File: src/rtl/piso_pkg.sv
// Shared types and helpers for the parallel-in / serial-out serializer.
package piso_pkg;

  // Serializer FSM: waiting for a word, or shifting one out.
  typedef enum logic {
    IDLE  = 1'b0,
    SHIFT = 1'b1
  } state_t;

  // Bit-counter width: enough bits to count 0 .. width-1.
  function automatic int cnt_width(input int width);
    return (width < 2) ? 1 : $clog2(width);
  endfunction

endpackage

File: src/rtl/piso_bit_counter.sv
// Up-counter over the bit positions of one word; flags the final position.
module piso_bit_counter
  import piso_pkg::*;
#(
  parameter int WIDTH = 4
) (
  input  logic                        clk,
  input  logic                        rst_n,
  input  logic                        clear,
  input  logic                        enable,
  output logic [cnt_width(WIDTH)-1:0] count,
  output logic                        is_last
);

  localparam int CW = cnt_width(WIDTH);

  // Clear has priority so a new word (or end of word) always restarts at 0.
  always_ff @(posedge clk or negedge rst_n) begin
    if (!rst_n) begin
      count <= '0;
    end else if (clear) begin
      count <= '0;
    end else if (enable) begin
      count <= count + 1'b1;
    end
  end

  // Final bit position of the word.
  always_comb begin
    is_last = (count == CW'(WIDTH - 1));
  end

endmodule

File: src/rtl/piso_serializer.sv
// Parallel-in, serial-out shifter with a valid/ready word input and a
// one-bit-per-clock output carrying valid and last-bit markers.
//
// Handshake: a word transfers on a rising edge where in_valid & in_ready.
// in_ready depends only on registered state (IDLE, or the last-bit cycle of
// SHIFT), never on in_valid; in_data is only sampled on a transfer edge.
// out_valid marks every cycle that carries a live bit; out_last marks the
// final bit of each word. Holding in_valid through the last-bit cycle loads
// the next word on that edge with no idle cycle in between.
module piso_serializer
  import piso_pkg::*;
#(
  parameter int WIDTH     = 4,
  parameter bit MSB_FIRST = 1'b1
) (
  input  logic             clk,
  input  logic             rst_n,
  input  logic [WIDTH-1:0] in_data,
  input  logic             in_valid,
  output logic             in_ready,
  output logic             out,
  output logic             out_valid,
  output logic             out_last
);

  localparam int CW = cnt_width(WIDTH);

  state_t           state;
  state_t           state_nxt;
  logic [WIDTH-1:0] shreg;
  logic [CW-1:0]    count;
  logic             is_last;
  logic             accept;
  logic             cnt_clear;
  logic             cnt_en;

  piso_bit_counter #(
    .WIDTH(WIDTH)
  ) u_bit_counter (
    .clk    (clk),
    .rst_n  (rst_n),
    .clear  (cnt_clear),
    .enable (cnt_en),
    .count  (count),
    .is_last(is_last)
  );

  // State register.
  always_ff @(posedge clk or negedge rst_n) begin
    if (!rst_n) begin
      state <= IDLE;
    end else begin
      state <= state_nxt;
    end
  end

  // Next state, handshake and serial outputs decoded from registered state.
  always_comb begin
    state_nxt = state;
    in_ready  = 1'b0;
    out_valid = 1'b0;
    out_last  = 1'b0;
    out       = 1'b0;
    cnt_en    = 1'b0;
    case (state)
      IDLE: begin
        in_ready = 1'b1;
        if (in_valid) begin
          state_nxt = SHIFT;
        end
      end
      SHIFT: begin
        out_valid = 1'b1;
        cnt_en    = 1'b1;
        out       = MSB_FIRST ? shreg[WIDTH-1] : shreg[0];
        if (is_last) begin
          out_last  = 1'b1;
          in_ready  = 1'b1;
          state_nxt = in_valid ? SHIFT : IDLE;
        end
      end
      default: state_nxt = IDLE;
    endcase
    accept = in_valid & in_ready;
    // Restart the counter on a new word and when leaving the last bit, so
    // it never runs past WIDTH-1 and sits at 0 while idle.
    cnt_clear = accept | ((state == SHIFT) & is_last);
  end

  // Shift register: load on transfer, otherwise shift toward the output end.
  always_ff @(posedge clk or negedge rst_n) begin
    if (!rst_n) begin
      shreg <= '0;
    end else if (accept) begin
      shreg <= in_data;
    end else if (state == SHIFT) begin
      if (MSB_FIRST) begin
        shreg <= {shreg[WIDTH-2:0], 1'b0};
      end else begin
        shreg <= {1'b0, shreg[WIDTH-1:1]};
      end
    end
  end

  // The counter must be parked at zero whenever no word is in flight.
  idle_count_zero: assert property (@(posedge clk) disable iff (!rst_n)
                                    (state == IDLE) |-> (count == '0));

endmodule

File: config.mk
export PLATFORM = ihp-sg13g2
export DESIGN_NAME = piso_serializer
export DESIGN_NICKNAME = d
export VERILOG_FILES = /design/src/rtl/piso_pkg.sv /design/src/rtl/piso_bit_counter.sv /design/src/rtl/piso_serializer.sv
export SDC_FILE = /design/constraint.sdc
export NUM_CORES = 1
export LEC_CHECK = 0
export BUFFER_PORTS_ARGS = -buffer_cell sg13g2_buf_4
export CORE_AREA = 25 25 88 91
export DETAILED_ROUTE_END_ITERATION = 7
export DIE_AREA = 0 0 113 116
export HOLD_SLACK_MARGIN = 0.05
export SETUP_SLACK_MARGIN = 0.3
export SLEW_MARGIN = 20
export SYNTH_ARGS = -nofsm -noshare
export SYNTH_HDL_FRONTEND = slang
export SYNTH_SLANG_ARGS = --single-unit
export TNS_END_PERCENT = 50
File: constraint.sdc
create_clock -name clk -period 1.89 [get_ports clk]
set_input_delay 0.378 -clock clk [delete_from_list [all_inputs] [get_ports clk]]
set_output_delay 0.378 -clock clk [all_outputs]
set_load 0.01 [all_outputs]
# Word level (Yosys, flattened, before mapping)

Cells that the tools add are included.

Flip-flop bits (word level): 7
Output and inout bits: 4
Logic and storage cells: 23

Add/subtract/negate cells: 1
Equality and inequality tests: 1
Mux-type cells: 12
Bitwise logic cells: 4
Reductions and logical operators: 2

Operators by type and width:

| operator                                                       | count |
|---|---|
| 4-bit 2-to-1 mux                                               | 2 |
| 1-bit 2-to-1 mux                                               | 6 |
| 2-bit 2-to-1 mux                                               | 2 |
| 1-bit case mux with 2 select lines                             | 2 |
| 2-bit nonzero test                                             | 2 |
| 2-bit by 1-bit adder with 2-bit output (second input constant) | 1 |
| 1-bit AND                                                      | 2 |
| 2-bit == test (second input constant)                          | 1 |
| 1-bit inverter                                                 | 1 |
| 1-bit bitwise OR                                               | 1 |

# Logic depth before layout (Yosys ltp)

Gate-level depths: netlist of the first run.

Word-level depth: 6
Depth in mapped cells: 4

# By module

Synthesis of the first run repeated with hierarchy kept, for this count alone.

Cell total of the unflattened synthesis: 41
Area, all modules: 683.9 um^2

By module, submodules not included:

| module           | times used | cells each | area an instance (um^2) | sequential area each (um^2) |
|---|---|---|---|---|
| piso_serializer  | 1          | 32         | 509.7                   | 244.9 |
| piso_bit_counter | 1          | 9          | 174.2                   | 98.0 |

# Worst setup path after synthesis of the first run

OpenSTA, ideal clock, no wires.

Path kind: flip-flop to output port
Start: register state
End: output port in_ready
Arrival time: 459 ps
Data required time: 1512 ps
Path slack: 1053 ps
Stages on the path, launching flop included: 4
Path through: dfrbpq_1 > buf_8 > and2_2 > inv_1

Word-level cells in the longest chain between the ends: 2

RTL lines:

| element                                | RTL line              | text |
|---|---|---|
| start, declared                        | piso_serializer.sv:28 | `state_t state;` |
| start signal, assigned                 | piso_serializer.sv:53 | `state <= state_nxt;` |
| 1-bit inverter                         | -                     |  |
| 1-bit case mux with 2 select lines (*) | piso_serializer.sv:65 | `case (state)` |
| end, declared                          | piso_serializer.sv:20 | `output logic in_ready,` |

Every way passes the cells marked *; elsewhere a longest branch is shown, timed or not.

# Worst setup path after layout of the first run

Start: register state
End: output port out_valid

Word-level cells in the longest chain between the ends: 1

RTL lines:

| element          | RTL line              | text |
|---|---|---|
| 1-bit 2-to-1 mux | piso_serializer.sv:65 |  |
| end, declared    | piso_serializer.sv:22 | `output logic out_valid,` |

No other way between the ends.

==> results of run 1 <==
==> metrics by stage <==
stage,utilization,cells,instance area [µm²]
floorplan,-,38,677
global placement,0.201,48,806
detailed placement,0.201,48,806
CTS,0.209,52,838
global route,0.209,52,838
finish,0.209,52,838
==> per-layer routing <==
layer   global-route usage  share of wire
Metal4                   0         0.0023
Metal2              0.0302           0.46
Metal5                   0              0
Metal3              0.0314           0.54
==> registers in the layout, summed over array words and instances (netlist names) <==
signal               cells
shreg                    4
u_bit_counter.count      2
state                    1
==> cell usage in the layout (no fill, tap or decap) <==
cell,instances
a221oi_1,3
inv_1,9
buf_4,10
buf_1,1
nor2_2,1
a22oi_1,1
nor2_1,2
dfrbpq_1,7
a21o_1,1
or2_2,1
buf_2,3
xor2_1,1
and2_2,1
mux2_1,3
nor2b_1,1
and2_1,3
nand3_1,1
a21oi_2,1
and3_1,1
nand2_2,1
==> tightest hold or removal path: cells and delay by family, from the launching register on <==
family / cells / cell delay, ns
flip-flops: 1 / 0.18
buffers and inverters: 1 / 0.05
AO/OA/AOI/OAI: 1 / 0.06
==> worst max-delay path by stage <==
stage | cells past startpoint | endpoint | start | slack (ns)
finish | 2 | out_valid | state | 0.79
global route | 2 | out_valid | state | 0.71
CTS | 2 | out_valid | state | 0.77
detailed placement | 2 | out_valid | state | 0.96
global placement | 2 | out_valid | state | 0.96
floorplan | 3 | in_ready | state | 1.05
==> logic make-up after synthesis <==
group	share of synthesized area
DFF	0.507
xor gates and xnor gates	0.0214
and+or+nand+nor	0.172
muxes	0.0804
buffers and inverters	0.0992
AOI/OAI and AO/OA	0.121
==> power by group <==
part | internal (µW) | switching, µW
combinational | 127 | 85.5
sequential | 286 | 37.2
clock | 32.9 | 35.4
==> cell type report <==
class,instances,area [µm²]
repair buffers,11,152
fillers,289,3170
multi-input cells,22,267
clock inverters,1,5.44
flip-flops and latches,7,343
clock buffers,3,27.2
inverters,8,43.5
==> flow_metrics.tcl, run 1 <==
set metrics [dict create \
    die_w_um 113 \
    holdWs_ns 0.323 \
    drtAntennaViolNets 0 \
    crit_chain "buf_1 -> buf_4" \
    wl_metal2_um 599 \
    path_class "reg2out" \
    wl_metal4_um 3 \
    synth.most_common_cell "inv_1" \
    root_buffer "buf_2" \
    drc 0 \
    fin_nets 60 \
    r2r_setup_slack_ns 1.03 \
    ys.flop_type "dfrbpq_1" \
    holdCritStartpoint "shreg[1]" \
    powerDensity_mw_per_mm2 720 \
    worstRegToRegCells 4 \
    grt_max_degree 8 \
    syn-instance-count 38 \
    place_ws_ns 0.959 \
    synthDominantCellAreaShare 0.507 \
    cts_buffer_depth 2 \
    ir_drop_v 0.00718 \
    status "complete, no violations" \
    cp_slowest_stage_delay_ns 0.25 \
    cts_hold_buf 0 \
    syn-cell-area_um2 677 \
    r2r-end "shreg[2]" \
    die_h_um 116 \
    insertion_delay_ns 0.15 \
    cts_tree "done" \
    globalplace.congestion 0.496 \
    start_util 0.169 \
    synth_common_cells "inv_1 (8), dfrbpq_1 (7), a221oi_1 (3), and2_1 (3), mux2_1 (3)" \
    ys_warn_count 1 \
    ys_ff_latch 7 \
    port_buffers 10 \
    finalWorstSetupSlack_ns 0.791 \
    detail_route.wl_per_cell_um 25.1 \
    setup-violations-final 0 \
    worst_pin_slew_ns 0.136 \
    hp-class "reg2reg" \
    drive_gt1_frac 0.346 \
    synth_nets 45 \
    cp_top_family "buffers and inverters" \
    antenna_found_initial 0 \
    io_pins 11 \
    viasPerCell 5.50 \
    cp.arrival_ns 0.72 \
    drv_cap 0 \
    cts_buffers 3 \
    drv_fanout 0 \
    maxSlewHeadroom 0.946 \
    first_global_vias 328 \
    cp-end-kind "output pin" \
    required_ns 1.51 \
    core_area_mm2 0.00401 \
    wl_metal3_um 704 \
    nWellTaps 0 \
    setup-tns-final_ns 0 \
    final.min_clock_period_ns 1.10 \
    path_buf_inv 2 \
    r2r-start "state" \
    drv_slew 0 \
    p_total_uw 604 \
    grt_usage 0.0155 \
    grt_overflow 0 \
    crit_fanout 7 \
    wirelength_um 1310 \
    hold_depth 2 \
    syn_to_final_growth_pct 23.9 \
    dr_total_vias 286 \
    slowest_stage "dfrbpq_1" \
    yosysSeqAreaShare 0.507 \
    hold_violations 0 \
    skew_ns 0.00375 \
    final.period_utilization 0.581 \
    clock_sinks 7 \
    yosys.area.top_type "dfrbpq_1" \
    antenna_cells 0 \
    ys_types 18 \
    postCtsSetupBuffers 0 \
    worstHoldEndpoint "shreg[1]" \
    start_kind "flip-flop" \
    ctsResizeCount 0 \
    p_leak_uw 0.202 \
    clkTransAtPathRegs_ns 0.05 \
    drt_first_pass_iters 3 \
    grt_pass1_wl_um 2020 \
    htreeDepth 1 \
    ys_top_cells_by_area "dfrbpq_1 (51%), mux2_1 (8.0%), a221oi_1 (6.4%)" \
    placementRows 17 \
    rsz0062_at_grt "false" \
    hpwlAfterDp_um 1070 \
    dieArea_mm2 0.0131 \
    drt_iter0_markers 3 \
    avgSynthCellArea_um2 17.8 \
    fmax_mhz 910 \
]
Note: power is estimated with default switching activity, not from simulation.
==> run 2, diff against run 1 <==
- ABC_AREA: not set -> 1
- clock period: 1.89 -> 0.9 ns (I/O delays scaled with it)
==> run 2 against run 1 <==
  * Via count increased by 8.4%
  * Combinational power up 100%
  * Register-to-register slack lost 0.87 ns
  * First-iteration DRC count rose to 4.0 times the previous value
  * Sequential share of layout area grew 0.38 points
  * Design area increased by 0.65%
  * Synthesized cell count is 5.3% higher
==> flow_metrics.tcl, run 2 <==
set metrics [dict create \
    htreeDepth 1 \
    crit_chain "buf_2 -> nand2_2 -> buf_4" \
    syn_to_final_growth_pct 38.0 \
    clkTransAtPathRegs_ns 0.05 \
    detail_route.wl_per_cell_um 22.7 \
    clock_sinks 7 \
    grt_pass1_wl_um 2150 \
    top_register "shreg" \
    die_h_um 116 \
    seqPwrFrac 0.534 \
    synth-compound-area-share 0.0445 \
    final.min_clock_period_ns 0.769 \
    largest_reg_flops 4 \
    ys_top_cells_by_area "dfrbpq_1 (56%), nand2_1 (13%), nand3_1 (8.9%)" \
    path_buf_inv 2 \
    grt_usage 0.0165 \
    synth.most_common_cell "nand2_1" \
    synthDominantCellAreaShare 0.561 \
    synth_comb_area_leader "simple AND/OR/NAND/NOR gates" \
    drv_fanout 0 \
    worstRegToRegCells 6 \
    ir_drop_v 0.00981 \
    hp-class "in2reg" \
    port_buffers 10 \
    drc 0 \
    start_util 0.152 \
    hold_violations 0 \
    hold_depth 3 \
    setup-tns-final_ns 0 \
    crit_cells 3 \
    skew_ns 0.00506 \
    required_ns 0.72 \
    ys_ff_latch 7 \
    final_util 0.210 \
    cts_tree "done" \
    synthMuxAreaShare 0 \
    r2r_setup_slack_ns 0.16 \
    p_leak_uw 0.201 \
    slowest_stage "dfrbpq_2" \
    die_w_um 113 \
    synth_nets 47 \
    hpwlAfterDp_um 1020 \
    clockPowerShare 0.116 \
    setup-violations-final 0 \
    grt_max_degree 9 \
    grt_overflow 0 \
    synth_common_cells "nand2_1 (11), dfrbpq_1 (7), nand3_1 (6)" \
    cts_buffer_depth 2 \
    cp-end-kind "output pin" \
    yosysSeqAreaShare 0.561 \
    drt_iter0_markers 12 \
    viasPerCell 5.25 \
    synthSimpleGateAreaFrac 0.359 \
    drv_slew 0 \
    crit_fanout 4 \
    drtAntennaViolNets 0 \
    path_class "reg2out" \
    cp.arrival_ns 0.59 \
    cts_hold_buf 0 \
    cts_buffers 3 \
    avgSynthCellArea_um2 15.3 \
    core_area_mm2 0.00401 \
    power.switching_uw 323 \
    ys_warn_count 1 \
    dieArea_mm2 0.0131 \
    drive_gt1_frac 0.390 \
    p_comb_frac 0.350 \
    maxSlewHeadroom 0.938 \
    antenna_found_initial 0 \
    drv_cap 0 \
    io_pins 11 \
    start_kind "flip-flop" \
    top_regs "shreg x4, u_bit_counter.count x2, state x1" \
    cp_slowest_stage_delay_ns 0.21 \
    final.period_utilization 0.855 \
    wirelength_um 1340 \
    dr_total_vias 310 \
    status "complete, no violations" \
    globalplace.congestion 0.495 \
    first_global_vias 357 \
    nWellTaps 0 \
    fmax_mhz 1300 \
    ys_types 11 \
    final_cell_mix "nand2_1 (11), buf_4 (11), nand3_1 (6)" \
    placementRows 17 \
    root_buffer "buf_2" \
    fin_nets 67 \
    syn-cell-area_um2 611 \
    swShare 0.267 \
    p_int_uw 884 \
    worst_pin_slew_ns 0.154 \
    synth-xor-area-share 0 \
    rsz0062_at_grt "true" \
    ys.flop_type "dfrbpq_1" \
    syn-instance-count 40 \
    antenna_cells 0 \
    cp_top_family "flip-flops" \
    powerDensity_mw_per_mm2 1430 \
    yosys.area.top_type "dfrbpq_1" \
    drt_first_pass_iters 3 \
    insertion_delay_ns 0.15 \
]
==> run 2: timing repair <==
action,in CTS,in global routing
setup buffers,5,0
pin swaps,2,0
resized for setup,2,1
endpoints found under the hold margin,0,0
setup endpoints to repair,10,11
==> run 2: stage by stage <==
stage | hold slack [ns] | setup WS, ns | instance area, µm² | cells | total power, µW
after floorplan | 0.265 | 0.290 | 615 | 40 | 827
after global placement | 0.283 | 0.224 | 760 | 50 | 995
after detailed placement | 0.287 | 0.212 | 760 | 50 | 1000
after CTS | 0.201 | 0.124 | 838 | 59 | 1210
after global routing | 0.199 | 0.0708 | 844 | 59 | 1290
final | 0.208 | 0.131 | 844 | 59 | 1210
==> run 2: final cells by class <==
class / count / area [µm²]
fill: 292 / 3170
sequential: 7 / 348
multi-input combinational: 29 / 250
timing repair buffer: 15 / 191
clock buffer: 3 / 27.2
inverter: 4 / 21.8
clock inverter: 1 / 5.44
==> run 2: tightest hold or removal path: cells and delay by family <==
family	cells	cell delay [ns]
compound gates	1	0.06
buf+inv	2	0.09
==> run 2: metal layers <==
layer / global-route usage / vias to the layer above / routed length [µm]
Metal1: - / 169 / -
Metal2: 0.0309 / 139 / 578
Metal3: 0.0344 / 2 / 762
Metal4: 0 / 0 / 2
Metal5: 0 / - / 0
==> run 2: path summary, 6_finish.rpt <==
check,start,end
max reg2reg,state,shreg[1]
min reg2reg,shreg[0],shreg[0]
min in group asynchronous,rst_n,state
max,state,in_ready
max in group asynchronous,rst_n,shreg[3]
min,in_data[0],shreg[0]
==> run 2: kinds of logic after synthesis <==
group	after synthesis
buffers and inverters	4
flip-flops	7
AO/OA/AOI/OAI	3
AND/OR/NAND/NOR	26
==> run 2: power groups by stage <==
stage          sequential (µW)  clock [µW]  combinational, µW
3_3_place_gp               665           0                330
6_report                   645         140                423
3_5_place_dp               665           0                337
4_1_cts                    647         145                414
5_1_grt                    656         159                474
2_1_floorplan              651           0                176
==> run 3, diff against run 2 <==
- ABC_AREA: 1 -> not set
==> run 3 against run 2 <==
  * Flip-flop and latch count is the same
  * Sequential power grew 3.9%
  * Utilization grew 2.7 points
  * Setup slack lost 0.069 ns
  * Critical path type unchanged
  * Routed wire length grew 6.6%
==> flow_metrics.tcl, run 3 (synthesized netlist as in run 1, its figures left out) <==
set metrics [dict create \
    hpwlAfterDp_um 1030 \
    setup-violations-final 0 \
    drive_gt1_frac 0.435 \
    nWellTaps 0 \
    final_util 0.237 \
    skew_ns 0.00373 \
    start_kind "flip-flop" \
    crit_fanout 3 \
    drv_fanout 0 \
    hp-class "in2reg" \
    clkTransAtPathRegs_ns 0.05 \
    die_h_um 116 \
    viasPerCell 5.13 \
    fin_nets 70 \
    drv_cap 0 \
    cp_slowest_stage_delay_ns 0.20 \
    globalplace.congestion 0.483 \
    insertion_delay_ns 0.15 \
    grt_max_degree 8 \
    cp-end-kind "output pin" \
    antenna_found_initial 0 \
    fmax_mhz 1190 \
    clock_sinks 7 \
    htreeDepth 1 \
    first_global_vias 345 \
    placementRows 17 \
    largest_reg_flops 4 \
    drt_iter0_markers 18 \
    grt_usage 0.0169 \
    detail_route.wl_per_cell_um 23.1 \
    path_class "reg2out" \
    dieArea_mm2 0.0131 \
    ir_drop_v 0.00883 \
    final_common_cell "buf_4" \
    status "complete, no violations" \
    dr_total_vias 318 \
    drtAntennaViolNets 0 \
    setup-tns-final_ns 0 \
    syn_to_final_growth_pct 40.5 \
    start_util 0.169 \
    drt_first_pass_iters 2 \
    cts_tree "done" \
    slowest_stage "dfrbpq_2" \
    drc 0 \
    hold_violations 0 \
    powerDensity_mw_per_mm2 1550 \
    cp.arrival_ns 0.66 \
    port_buffers 10 \
    wl_metal3_um 723 \
    final.period_utilization 0.931 \
    root_buffer "buf_2" \
    cp_top_family "flip-flops" \
    p_leak_uw 0.194 \
    antenna_cells 0 \
    worst_pin_slew_ns 0.109 \
    maxSlewHeadroom 0.957 \
    final.min_clock_period_ns 0.838 \
    r2r_setup_slack_ns 0.12 \
    top_layer "Metal3" \
    drv_slew 0 \
    crit_chain "buf_2 -> and3_1 -> buf_4" \
    die_w_um 113 \
    cts_buffers 3 \
    grt_overflow 0 \
    wl_metal2_um 707 \
    io_pins 11 \
    final_cell_area_um2 951 \
    final_cell_mix "buf_4 (9), inv_1 (8), buf_2 (7)" \
    wirelength_um 1430 \
    path_buf_inv 2 \
    placed_area_um2 811 \
    cts_buffer_depth 2 \
    grt_pass1_wl_um 2210 \
    core_area_mm2 0.00401 \
    required_ns 0.72 \
    wl_metal4_um 0 \
    top_regs "shreg x4, u_bit_counter.count x2, state x1" \
    top_register "shreg" \
    rsz0062_at_grt "true" \
]
-- run 3: through the flow --
step                cells  power [µW]  hold WS, ns  setup slack [ns]
floorplan              38         994        0.277             0.258
global placement       48        1140        0.301             0.180
detailed placement     48        1150        0.307             0.142
CTS                    60        1370        0.206            0.0710
global route           62        1580        0.193            0.0179
finish                 62        1470        0.204            0.0620
-- run 3: layout make-up --
cell class	count	area, µm²
Clock inverter	1	5.44
Multi-Input combinational cell	22	267
Clock buffer	3	27.2
Timing Repair Buffer	21	258
Inverter	8	45.4
Sequential cell	7	348
Fill cell	294	3060
-- run 3: worst paths after layout --
| check | to | depth (start not counted) | from |
|---|---|---|---|
| max in group asynchronous | shreg[2] | 1 | rst_n |
| min in group asynchronous | u_bit_counter.count[1] | 1 | rst_n |
| min reg2reg | shreg[3] | 2 | shreg[2] |
| min | shreg[1] | 3 | in_data[1] |
| max | out_last | 3 | u_bit_counter.count[1] |
| max reg2reg | shreg[2] | 5 | u_bit_counter.count[0] |
-- run 3: tightest hold or removal path: stages --
cell,delay [ns]
buf_4,0.06
inv_1,0.03
a221oi_1,0.06
-- run 3: timing repair --
item                                    in CTS  in global routing
hold buffers                                 0                  0
endpoints found under the setup margin      11                 11
setup buffers                                8                  2
resized for setup                            2                  6
pin swaps                                    4                  2
-- run 3: power breakdown --
group	switching (µW)	internal [µW]
Combinational	255	409
Sequential	58.4	612
Clock	70.4	69.1
Total	384	1090
-- run 3: layer usage --
| layer | up-vias | global-route usage |
|---|---|---|
| Metal5 | - | 0 |
| Metal3 | 0 | 0.0336 |
| Metal1 | 177 | - |
| Metal2 | 141 | 0.0338 |
| Metal4 | 0 | 0 |
